$ cat config.mk
export PLATFORM = asap7
export DESIGN_NAME = de_emphasis
export DESIGN_NICKNAME = d
export VERILOG_FILES = /design/src/rtl/mfcc_pkg.sv /design/src/rtl/q15_mac_sat.sv /design/src/rtl/de_emphasis.sv
export SDC_FILE = /design/constraint.sdc
export NUM_CORES = 1
export LEC_CHECK = 0
export BUFFER_PORTS_ARGS = -buffer_cell BUFx2_ASAP7_75t_R
export CAP_MARGIN = 5
export CORE_MARGIN = 1.2
export CORE_UTILIZATION = 45
export CORNER = BC
export CTS_CLUSTER_DIAMETER = 20
export DETAILED_ROUTE_END_ITERATION = 10
export GPL_ROUTABILITY_DRIVEN = 0
export HOLD_SLACK_MARGIN = 10.0
export PLACE_DENSITY = 0.61
export SLEW_MARGIN = 15
export SYNTH_ARGS = -nofsm -noshare
export SYNTH_HDL_FRONTEND = slang
export SYNTH_SLANG_ARGS = --single-unit
$ cat constraint.sdc
# times in ps, capacitances in fF
create_clock -name clk -period 1305 [get_ports clk]
set_clock_uncertainty 15 [all_clocks]
set_input_delay 65.25 -clock clk [delete_from_list [all_inputs] [get_ports clk]]
set_output_delay 65.25 -clock clk [all_outputs]
set_load 0.5 [all_outputs]
$ cat src/rtl/mfcc_pkg.sv
// Shared MFCC-core types, Q1.15 constants and the sample saturation helper.
package mfcc_pkg;

  localparam int          DEFAULT_SAMPLE_WIDTH = 16;
  localparam int          Q15_FRAC_BITS        = 15;
  localparam logic [15:0] ALPHA_DEFAULT        = 16'd31785;

  typedef logic signed [DEFAULT_SAMPLE_WIDTH-1:0] sample_t;

  // Clamp a two-bit-headroom sum into the sample range.
  function automatic sample_t sat_to_sample(input logic signed [DEFAULT_SAMPLE_WIDTH+1:0] s);
    logic signed [DEFAULT_SAMPLE_WIDTH+1:0] smax;
    logic signed [DEFAULT_SAMPLE_WIDTH+1:0] smin;
    smax = {3'b000, {(DEFAULT_SAMPLE_WIDTH-1){1'b1}}};
    smin = {3'b111, {(DEFAULT_SAMPLE_WIDTH-1){1'b0}}};
    if (s > smax)      sat_to_sample = smax[DEFAULT_SAMPLE_WIDTH-1:0];
    else if (s < smin) sat_to_sample = smin[DEFAULT_SAMPLE_WIDTH-1:0];
    else               sat_to_sample = s[DEFAULT_SAMPLE_WIDTH-1:0];
  endfunction

endpackage

$ cat src/rtl/q15_mac_sat.sv
// Combinational Q1.15 multiply-accumulate: addend + round(acc * coef), saturated to W bits.
module q15_mac_sat
  import mfcc_pkg::*;
#(
  parameter int W  = 16,
  parameter int CW = 16
) (
  input  logic signed [W-1:0]  acc_i,
  input  logic        [CW-1:0] coef_i,
  input  logic signed [W-1:0]  addend_i,
  output logic signed [W-1:0]  sum_o,
  output logic                 clip_o
);

  localparam logic signed [W+CW:0] HALF = (W+CW+1)'(1) <<< (Q15_FRAC_BITS - 1);
  localparam logic signed [W+1:0]  SMAX = {3'b000, {(W-1){1'b1}}};
  localparam logic signed [W+1:0]  SMIN = {3'b111, {(W-1){1'b0}}};

  logic signed [CW:0]   coef_s;
  logic signed [W+CW:0] prod;
  logic signed [W+1:0]  fb;
  logic signed [W+1:0]  sum;

  assign coef_s = $signed({1'b0, coef_i});
  assign prod   = acc_i * coef_s;
  // Coefficient < 1.0, so the rounded feedback always fits in W+2 bits.
  assign fb     = (W+2)'((prod + HALF) >>> Q15_FRAC_BITS);
  assign sum    = $signed({{2{addend_i[W-1]}}, addend_i}) + fb;

  always_comb begin
    clip_o = 1'b0;
    sum_o  = sum[W-1:0];
    if (sum > SMAX) begin
      clip_o = 1'b1;
      sum_o  = SMAX[W-1:0];
    end else if (sum < SMIN) begin
      clip_o = 1'b1;
      sum_o  = SMIN[W-1:0];
    end
  end

endmodule

$ cat src/rtl/de_emphasis.sv
// First-order IIR de-emphasis y[n] = x[n] + ALPHA*y[n-1] with valid/ready streaming.
// Optional saturating clip counter enabled by `define DE_EMPHASIS_CLIP_CNT_EN.
module de_emphasis
  import mfcc_pkg::*;
#(
  parameter int          SAMPLE_WIDTH = DEFAULT_SAMPLE_WIDTH,
  parameter logic [15:0] ALPHA        = ALPHA_DEFAULT  // Q1.15, must stay below 16'd32768
) (
  input  logic                           clk,
  input  logic                           rst_n,
  input  logic                           in_valid,
  output logic                           in_ready,
  input  logic signed [SAMPLE_WIDTH-1:0] x_in,
  input  logic                           in_last,
  output logic                           out_valid,
  input  logic                           out_ready,
  output logic signed [SAMPLE_WIDTH-1:0] y_out,
  output logic                           out_last,
  output logic                           clip,
  output logic [15:0]                    clip_count
);

  logic signed [SAMPLE_WIDTH-1:0] y_prev_q, y_prev_d;
  logic signed [SAMPLE_WIDTH-1:0] y_q, y_d;
  logic                           valid_q, valid_d;
  logic                           last_q, last_d;
  logic                           clip_q, clip_d;
  logic signed [SAMPLE_WIDTH-1:0] mac_y;
  logic                           mac_clip;
  logic                           accept;

  q15_mac_sat #(
    .W  (SAMPLE_WIDTH),
    .CW (16)
  ) u_mac (
    .acc_i    (y_prev_q),
    .coef_i   (ALPHA),
    .addend_i (x_in),
    .sum_o    (mac_y),
    .clip_o   (mac_clip)
  );

  assign in_ready = !valid_q || out_ready;
  assign accept   = in_valid && in_ready;

  always_comb begin
    y_prev_d = y_prev_q;
    y_d      = y_q;
    valid_d  = valid_q;
    last_d   = last_q;
    clip_d   = clip_q;
    if (accept) begin
      y_d      = mac_y;
      valid_d  = 1'b1;
      last_d   = in_last;
      clip_d   = mac_clip;
      // Frame end zeroes the history; this beat still used the old y_prev.
      y_prev_d = in_last ? '0 : mac_y;
    end else if (out_ready) begin
      valid_d = 1'b0;
    end
  end

  always_ff @(posedge clk or negedge rst_n) begin
    if (!rst_n) begin
      y_prev_q <= '0;
      y_q      <= '0;
      valid_q  <= 1'b0;
      last_q   <= 1'b0;
      clip_q   <= 1'b0;
    end else begin
      y_prev_q <= y_prev_d;
      y_q      <= y_d;
      valid_q  <= valid_d;
      last_q   <= last_d;
      clip_q   <= clip_d;
    end
  end

  assign out_valid = valid_q;
  assign y_out     = y_q;
  assign out_last  = last_q;
  assign clip      = clip_q;

`ifdef DE_EMPHASIS_CLIP_CNT_EN
  logic [15:0] clip_cnt_q, clip_cnt_d;

  always_comb begin
    clip_cnt_d = clip_cnt_q;
    if (valid_q && out_ready && clip_q && (clip_cnt_q != 16'hFFFF))
      clip_cnt_d = clip_cnt_q + 16'd1;
  end

  always_ff @(posedge clk or negedge rst_n) begin
    if (!rst_n) clip_cnt_q <= '0;
    else        clip_cnt_q <= clip_cnt_d;
  end

  assign clip_count = clip_cnt_q;
`else
  assign clip_count = 16'd0;
`endif

endmodule

[Word-level counts from Yosys, hierarchy flattened]
Index checks and enable logic that the tools add are counted.
Storage, ports and cells
  register bits: 35
  output and inout bits: 36
Operators by class
  add/subtract/negate cells: 2
  multiply operators: 1
  magnitude comparators: 2
  muxes and demuxes: 7
  reduce and logical (&&, ||, !) cells: 4
Operators with widths (number)
  $mux 16: 3
  $add 33x16->33 const B: 1
  $mul 16x16->32 const B: 1
  $add 16x18->18: 1
  $gt 18x16->1 const B: 1
  $lt 18x16->1 const B: 1
  $mux 1: 4
  $reduce_bool 2->1: 1
  $logic_and 1x1->1: 1
  $logic_not 1->1: 1
  $logic_or 1x1->1: 1

[Logic depth before layout (Yosys ltp)]
Gate-level depths: netlist of the first run.
  word-level depth: 7
  mapped depth: 37
  depth with buffers taken out: 36

[Hierarchy]
Synthesis of the first run repeated with hierarchy kept, for this count alone.
Unflattened totals
  cells, all modules: 1594
  area total of the unflattened synthesis: 175.077 um2
By module, submodules not included
  q15_mac_sat: times used 1, cells each 1424, area an instance 151.238 um2, seq. area each 0.000 um2
  de_emphasis: times used 1, cells each 170, area an instance 23.838 um2, seq. area each 13.268 um2

[Worst setup path after synthesis of the first run]
Ideal clock, no wire load.
  kind: flip-flop to flip-flop
  start point: reg y_prev_q[6]
  end point: reg y_prev_q[10]
  data arrival time: 982.6 ps
  setup slack: 291.7 ps
  stages on the path, launching flop included: 34
  period minus slack after synthesis: 1013.3 ps
  path through: DFFASRHQNx1 -> FAx1 -> XOR2x2 -> XNOR2x2 -> FAx1 -> INVx1 -> FAx1 -> FAx1 -> FAx1 -> XOR2x2 -> NAND2x1 -> AO21x1 -> AO21x1 -> OA21x2 -> AOI21x1 -> OA21x2 -> XNOR2x2 -> FAx1 -> FAx1 -> INVx1 -> OAI21x1 -> AO211x2 -> AND5x1 -> OA31x2 -> OA22x2 -> AO211x2 -> AND3x1 -> OA31x2 -> AO211x2 -> FAx1 -> BUFx2 -> AO21x1 -> OA33x2 -> OAI22x1
On the way
  cells in the longest elaborated chain, start to end: 7
  elaborated cells between the ends (all ways): 8
  classes of those cells: 2 x add/sub; 1 x mul; 2 x order compare; 3 x mux
RTL lines
  start, declared: line de_emphasis.sv:23  | logic signed [SAMPLE_WIDTH-1:0] y_prev_q, y_prev_d;
  start signal, assigned: line de_emphasis.sv:72  | y_prev_q <= y_prev_d;
  $mul 16x16->32 *: line q15_mac_sat.sv:25  | assign prod = acc_i * coef_s;
  $add 33x16->33 *: line q15_mac_sat.sv:27  | assign fb = (W+2)'((prod + HALF) >>> Q15_FRAC_BITS);
  $add 16x18->18 *: line q15_mac_sat.sv:28  | assign sum = $signed({{2{addend_i[W-1]}}, addend_i}) + fb;
  $lt 18x16->1: line q15_mac_sat.sv:36  | end else if (sum < SMIN) begin
  $mux 16: line q15_mac_sat.sv:36
  $mux 16 *: line q15_mac_sat.sv:33  | if (sum > SMAX) begin
  $mux 16 *: line de_emphasis.sv:58  | y_prev_d = in_last ? '0 : mac_y;
Mark *: on every way between the ends. The rest lies on a longest branch, timed or not.
A chain may end at the register's enable or synchronous reset.

[Worst setup path in the final report of the first run]
  start point: reg y_prev_q[6]
  end point: reg y_prev_q[13]
Same word-level chain as after synthesis.

==> flow_summary.ini, run 1 <==
[timing]
final-hold-violation-count = 0
period_needed_ps = 1232
maxSlewViolCount = 0
setup_violations = 0
grt_setup_unrepaired = no
fmaxAchievable_ghz = 0.812
worstMarginPinSlew_ps = 225
max_slew_margin_pct = 29.8
fin_crit_sh_pct = 94.4
setup_tns_ps = 0

[synthesis]
netlist_top_cells_area = XNOR2x2, DFFASRHQNx1, FAx1
synth-simple-area-share_pct = 20.1
synth-xor-area-share_pct = 18.7
async_reset_ff_share_pct = 100
yosys.area_share.adder_pct = 13.4
ys.flop_type = DFFASRHQNx1
avgSynthCellArea_um2 = 0.124
synth_top_cell_by_area = XNOR2x2
synth_warnings = 1
syn_inst = 949
synth_comb_area_leader = compound AO/OA/AOI/OAI gates
synth-seq-cells = 35
yosysTopAreaCellShare_pct = 12.8
synth_compound_area_share_pct = 28.3
synth_cell_types = 49
seq_area_frac_synth_pct = 11.3
syn_area_um2 = 118

[die]
initial_core_util_pct = 45.9
rows = 59
die-area_um2 = 345
die_w_um = 18.6
dieHeight_um = 18.6
core_area_um2 = 256
ios = 57

[route]
first_pass_iters = 4
route.vias.total = 8451
drt_iter0_markers = 229
wl_um = 2420
drc = 0
vias_per_cell = 7.61
routedWlPerCell_um = 2.18
final_antenna_net_count = 0

[final_layout]
syn2layout_area_growth_pct = 4.60
multiInputGateArea_um2 = 94.7
fillers = 1403
drive_gt1_share_pct = 42.2
fin_nets = 1076
stdcell_area_um2 = 123
seq_area_um2 = 13.3
num_antenna_cells = 0

[cts]
cts-buffers-inserted = 5
cts_sinks = 35
post-cts-setup-buffers = 0
clock_latency_ps = 42
cts_max_path_buffers = 2
cts_tree = done
cts-hold-fix-buffers = 0
htree_levels = 2
cts_resized = 0
path_clk_slew_ps = 18
clock-root-buffer = BUFx4

[setup_path]
cp_data_required_time_ps = 1322
crit_type = reg -> reg
cp-end-kind = flop
critPathMaxFanout = 16
cp_common_cell = FAx1
cp-start-kind = flop
cp_slowest_cell = FAx1
critPathMaxStageDelay_ps = 148
cp.arrival_ps = 1248

[place]
numPortBuffers = 40
place_area_um2 = 122
dp_hpwl_um = 1950

[grt]
grt_overflow_total = 0
grt_pass1_vias = 7623
grt_usage_pct = 8.44
grt_max_degree = 41
grt_pass1_wl_um = 3840

[hold_path]
hp-class = in -> reg

[job]
maxCapViolations = 0

[outcome]
outcome = completed
==> through the flow <==
stage	hold slack, ps	setup slack, ps	std cells	util [%]
after global placement	23.5	92.9	1103	47.7
after detailed placement	23.4	79.3	1103	47.7
final	21.5	73.4	1111	48.0
after CTS	20.4	76.2	1111	48.0
after global routing	21.1	36.5	1111	48.0
after floorplan	21.9	292	998	-
==> placed cells by master, fill, tap and decap left out, types with 7 or more instances in the layout <==
cell type    instances
TIELOx1             16
OA211x2             17
AND5x1               8
AO31x2               7
AND4x1               7
FAx1                63
OR4x1                7
NAND2x1             50
AND2x2              55
MAJx2               22
BUFx2               42
TIEHIx1             35
AOI21x1             12
DFFASRHQNx1         35
BUFx3               14
OA31x2               8
AO21x1              60
NOR2x1              35
AOI22x1              8
XNOR2x2             94
OAI22x1             17
OR2x2               33
AOI211x1             9
OA21x2              60
OAI21x1             33
AND3x1              20
OR3x1               24
AO221x1              7
XOR2x2              41
INVx1               98
==> per-layer routing <==
metal / wire, um / global-route usage, %
M2: 979 / 20.7
M3: 1230 / 17.6
M4: 171 / 1.28
M5: 42 / 1.29
M6: 0 / 0
M7: 0 / 0
==> registers in the layout, summed over array words and instances, names as in the netlist <==
register,flops
out_valid,1
y_out,16
out_last,1
y_prev_q,16
clip,1
==> area by class of cell <==
type | instances | share of cell area [%]
Tap cell | 118 | 2.80
Multi-Input combinational cell | 745 | 76.9
Sequential cell | 35 | 10.8
Inverter | 100 | 3.61
Tie cell | 51 | 1.81
Timing Repair Buffer | 54 | 3.36
Clock buffer | 8 | 0.723
==> cells in the mapped netlist, drive strengths merged (24+ instances only) <==
library cell and number:
AND2 55, NAND2 50, NOR2 35, OAI21 33
OR3 24, XNOR2 95, OA21 60, FA 63
XOR2 42, DFFASRHQN 35, BUF 67, AO21 61
OR2 33, INV 100
==> worst paths after layout <==
path                           endpoint        start  slack, ps  cells after the start
max                        y_prev_q[13]  y_prev_q[6]         73                     33
min reg2reg                    y_out[0]     y_out[0]         24                      1
max in group asynchronous     y_out[15]        rst_n       1220                      1
min in group asynchronous   y_prev_q[3]        rst_n         23                      1
max reg2reg                y_prev_q[13]  y_prev_q[6]         73                     33
min                           out_valid     in_valid         21                      3
==> cell families (layout without fill, tap and decap cells) <==
family	Yosys count	in the layout
xor+xnor	137	137
flops	35	35
buf+inv	167	162
simple gates	254	254
fa+ha+maj	85	85
other cells	2	51
compound gates	269	269
==> critical path: cells and delay by family (launching register included) <==
family | cells | cell delay (ps)
adder cells (fa/ha/maj) | 8 | 522
AO/OA/AOI/OAI | 14 | 262
AND/OR/NAND/NOR | 4 | 132
XOR/XNOR | 4 | 132
flip-flops | 1 | 95
buffers and inverters | 3 | 54
Power of run 1 is left out: the tool's default activity adds up to more than one toggle a clock period on the data nets, which glitch-free logic cannot reach.
==> run 2: changes to the inputs <==
Settings changed: MAX_ROUTING_LAYER set to M5.
==> flow_summary.ini, run 2 (synthesis results as in run 1) <==
[outcome]
outcome = completed

[setup_path]
cp-start-kind = flop
r2r_cells = 33
worstReg2RegEnd = y_prev_q[13]
crit_type = reg -> reg
cp-end-kind = flop
r2r-start = y_prev_q[6]
r2r_slack_ps = 75
cp_data_required_time_ps = 1319
cp.arrival_ps = 1244
cp_slowest_cell = FAx1
critPathMaxStageDelay_ps = 149
cp_common_cell = FAx1
critPathMaxFanout = 16

[route]
first_pass_iters = 4
routedWlPerCell_um = 2.13
drt_iter0_markers = 149
vias_per_cell = 7.34
final_antenna_net_count = 0
drc = 0
wl_um = 2370
route.vias.total = 8152

[grt]
grt_pass1_vias = 7559
grt_overflow_total = 0
grt_usage_pct = 10.8
grt_max_degree = 41
grt_pass1_wl_um = 3790

[die]
die_w_um = 18.6
die-area_um2 = 345
core_area_um2 = 256
dieHeight_um = 18.6
rows = 59
ios = 57
initial_core_util_pct = 45.9

[cts]
cts_tree = done
cts-hold-fix-buffers = 0
clock_latency_ps = 42
cts_max_path_buffers = 2
clock-root-buffer = BUFx4
cts_resized = 0
cts-buffers-inserted = 5
post-cts-setup-buffers = 0
htree_levels = 2
cts_sinks = 35
path_clk_slew_ps = 18

[final_layout]
drive_gt1_share_pct = 42.2
layout_commonest_cell = INVx1
num_antenna_cells = 0
fin_nets = 1076
layout_common_cells = INVx1, XNOR2x2, FAx1
syn2layout_area_growth_pct = 4.68

[timing]
fin_crit_sh_pct = 94.3
worstMarginPinSlew_ps = 225
fmaxAchievable_ghz = 0.813
whs_ps = 22.2
final-hold-violation-count = 0
maxSlewViolCount = 0
grt_setup_unrepaired = no
setup_tns_ps = 0
period_needed_ps = 1230
setup_violations = 0
max_slew_margin_pct = 29.8

[hold_path]
hold_end = out_valid
whs_path_depth = 3
hp-class = in -> reg
hp-start = in_valid

[job]
maxCapViolations = 0

[place]
dp_hpwl_um = 1940
numPortBuffers = 40
[run 2: cell types whose count changed in the layout (fill, tap and decap cells not counted)]
cell   delta
INVx3     +1
BUFx2     -2
BUFx8     +1
[run 2: worst max-delay path, delay by kind of cell (launching register included)]
family,cells,cell delay [ps]
fa+ha+maj,8,520
compound gates,14,262
simple gates,4,132
xor+xnor,4,131
flops,1,94
buf+inv,3,54
[run 2: per-layer routing]
layer / vias to the layer above / routed length [um] / part of all wire (%) / global-route usage (%)
M7: - / 0 / 0 / -
M6: 0 / 0 / 0 / -
M5: 0 / 46 / 1.9 / 1.40
M4: 44 / 138 / 5.8 / 1.06
M3: 338 / 1190 / 50 / 17.1
M2: 4647 / 995 / 42 / 20.8
M1: 3123 / - / - / -
[run 2: stage by stage]
stage / util [%] / setup slack [ps] / std cells / cell area [um2]
finish: 48.1 / 74.8 / 1111 / 123
global route: 48.1 / 25.1 / 1111 / 123
CTS: 48.1 / 71.4 / 1111 / 123
detailed placement: 47.7 / 76.5 / 1103 / 122
global placement: 47.7 / 92.8 / 1103 / 122
floorplan: - / 292 / 998 / 120
[run 2: final cells by class]
class                   count  area [um2]
clock buffers               7       0.919
inverters                 100        4.45
clock inverters             1      0.0729
repair buffers             54        4.14
tie cells                  51        2.23
well taps                 118        3.44
fillers                  1367         133
flip-flops and latches     35        13.3
multi-input cells         745        94.7
[run 2: worst max path at each step]
stage | start | endpoint | slack (ps) | cells past startpoint
after global routing | y_prev_q[6] | y_prev_q[14] | 25 | 33
after global placement | y_prev_q[6] | y_prev_q[13] | 93 | 33
after CTS | y_prev_q[6] | y_prev_q[14] | 71 | 33
after detailed placement | y_prev_q[6] | y_prev_q[14] | 77 | 33
after floorplan | y_prev_q[6] | y_prev_q[10] | 292 | 33
final | y_prev_q[6] | y_prev_q[13] | 75 | 33
Power of run 2 is left out for the same reason.
==> run 3: changes to the inputs <==
Settings changed: ABC_AREA set to 1, CORE_UTILIZATION 45 to 63, PLACE_DENSITY 0.61 to 0.82.
==> flow_summary.ini, run 3 <==
[synthesis]
ys.flop_type = DFFASRHQNx1
synthTopCellsByCount = INVx1, NOR2x1, XOR2x2
syn_area_um2 = 104
syn_inst = 893
synth_cell_types = 37
async_reset_ff_share_pct = 100
avgSynthCellArea_um2 = 0.116
synth_top_cell_by_area = XOR2x2
synth-seq-cells = 35
yosysMostFrequentCell = INVx1
netlist_top_cells_area = XOR2x2, DFFASRHQNx1, FAx1
seq_area_frac_synth_pct = 12.8
yosysTopAreaCellShare_pct = 16.5
synth_warnings = 1

[cts]
cts_resized = 0
cts_tree = done
cts-buffers-inserted = 5
cts_sinks = 35
clock_latency_ps = 41
cts-hold-fix-buffers = 0
path_clk_slew_ps = 15
clock-root-buffer = BUFx4
cts_max_path_buffers = 2
post-cts-setup-buffers = 0
htree_levels = 2

[timing]
setup_violations = 0
final-hold-violation-count = 0
setup_tns_ps = 0
fin_crit_sh_pct = 81.2
worstMarginPinSlew_ps = 162
maxSlewViolCount = 0
setup_ws_ps = 246
fmaxAchievable_ghz = 0.944
max_slew_margin_pct = 49.4
period_needed_ps = 1059
grt_setup_unrepaired = no

[grt]
grt_pass1_wl_um = 3120
grt_overflow_total = 0
grt_pass1_vias = 6599
grt_max_degree = 36
grt_usage_pct = 13.2

[place]
place_ws_ps = 256
numPortBuffers = 40
dp_hpwl_um = 1620

[route]
drc = 0
route.vias.total = 6923
drt_iter0_markers = 172
wl_um = 1880
final_antenna_net_count = 0
route.m3.wl_um = 976
m2_length_um = 707
vias_per_cell = 6.64
route.m4.wl_um = 167
first_pass_iters = 3
routedWlPerCell_um = 1.81

[final_layout]
fillers = 869
num_antenna_cells = 0
syn2layout_area_growth_pct = 5.28
layout_common_cells = INVx1, XOR2x2, NOR2x1
drive_gt1_share_pct = 26.7
seq_area_um2 = 13.3
fin_nets = 1032
multiInputGateArea_um2 = 80.3
layout_commonest_cell = INVx1

[outcome]
outcome = completed

[hold_path]
hp-class = reg -> reg

[setup_path]
cp_common_cell = FAx1
cp-end-kind = flop
cp_slowest_cell = DFFASRHQNx1
cp-start-kind = flop
critPathMaxFanout = 16
crit_type = reg -> reg
critPathMaxStageDelay_ps = 93
cp.arrival_ps = 1070
cp_data_required_time_ps = 1316

[die]
ios = 57
core_area_um2 = 162
rows = 47
initial_core_util_pct = 64.0
dieHeight_um = 15.2
die-area_um2 = 232
die_w_um = 15.2

[job]
maxCapViolations = 0
## run 3: cell types whose count changed in the layout (fill, tap and decap cells not counted), sizes merged, moves of 30 or more
cell / change
NOR2: +73
XOR2: +66
XNOR2: -79
INV: +57
OA21: -45
NAND2: +41
AOI21: +30
## run 3: metal layers
layer | track usage (%) | up-vias | share of wire (%)
M6 | - | 0 | 0
M1 | - | 2679 | -
M2 | 24.3 | 3815 | 38
M5 | 1.05 | 0 | 1.7
M4 | 1.64 | 31 | 8.9
M7 | - | - | 0
M3 | 21.8 | 398 | 52
## run 3: critical path: cells and delay by family, from the launching register on
| kind | cells | cell delay, ps |
|---|---|---|
| and+or+nand+nor | 10 | 229 |
| xor gates and xnor gates | 2 | 64 |
| buffers and inverters | 5 | 76 |
| DFF | 1 | 93 |
| AOI/OAI and AO/OA | 9 | 141 |
| adders and majority gates | 8 | 414 |
## run 3: cell families after synthesis
kind of cell / count (synthesis) / share of synthesized area (%)
xor gates and xnor gates: 124 / 19.2
AOI/OAI and AO/OA: 184 / 19.5
buffers and inverters: 199 / 9.89
DFF: 35 / 12.8
other: 2 / 0.0842
adders and majority gates: 75 / 13.9
and+or+nand+nor: 274 / 24.6
## run 3: metrics by stage
step | utilization [%] | hold slack, ps | cells | cell area [um2]
2_1_floorplan | - | 22.0 | 942 | 106
3_3_place_gp | 66.8 | 23.2 | 1035 | 108
3_5_place_dp | 66.8 | 23.3 | 1035 | 108
4_1_cts | 67.3 | 23.6 | 1042 | 109
5_1_grt | 67.3 | 24.7 | 1042 | 109
6_report | 67.3 | 23.3 | 1042 | 109
## run 3: path summary, 6_finish.rpt
check,cells past startpoint,to,start,slack [ps]
setup reg to reg,34,y_prev_q[12],y_prev_q[6],246
setup / recovery,34,y_prev_q[12],y_prev_q[6],246
hold reg to reg,1,y_out[12],y_out[12],23
hold / removal,1,y_out[12],y_out[12],23
min in group asynchronous,1,y_out[7],rst_n,27
max in group asynchronous,1,y_prev_q[15],rst_n,1223
## run 3: cell type report
class / instances / share of cell area (%)
multi-input cells: 657 / 73.4
well taps: 94 / 2.51
inverters: 158 / 6.44
flip-flops and latches: 35 / 12.1
repair buffers: 40 / 2.67
clock buffers: 7 / 0.840
tie cells: 51 / 2.04
Power of run 3 is left out for the same reason.
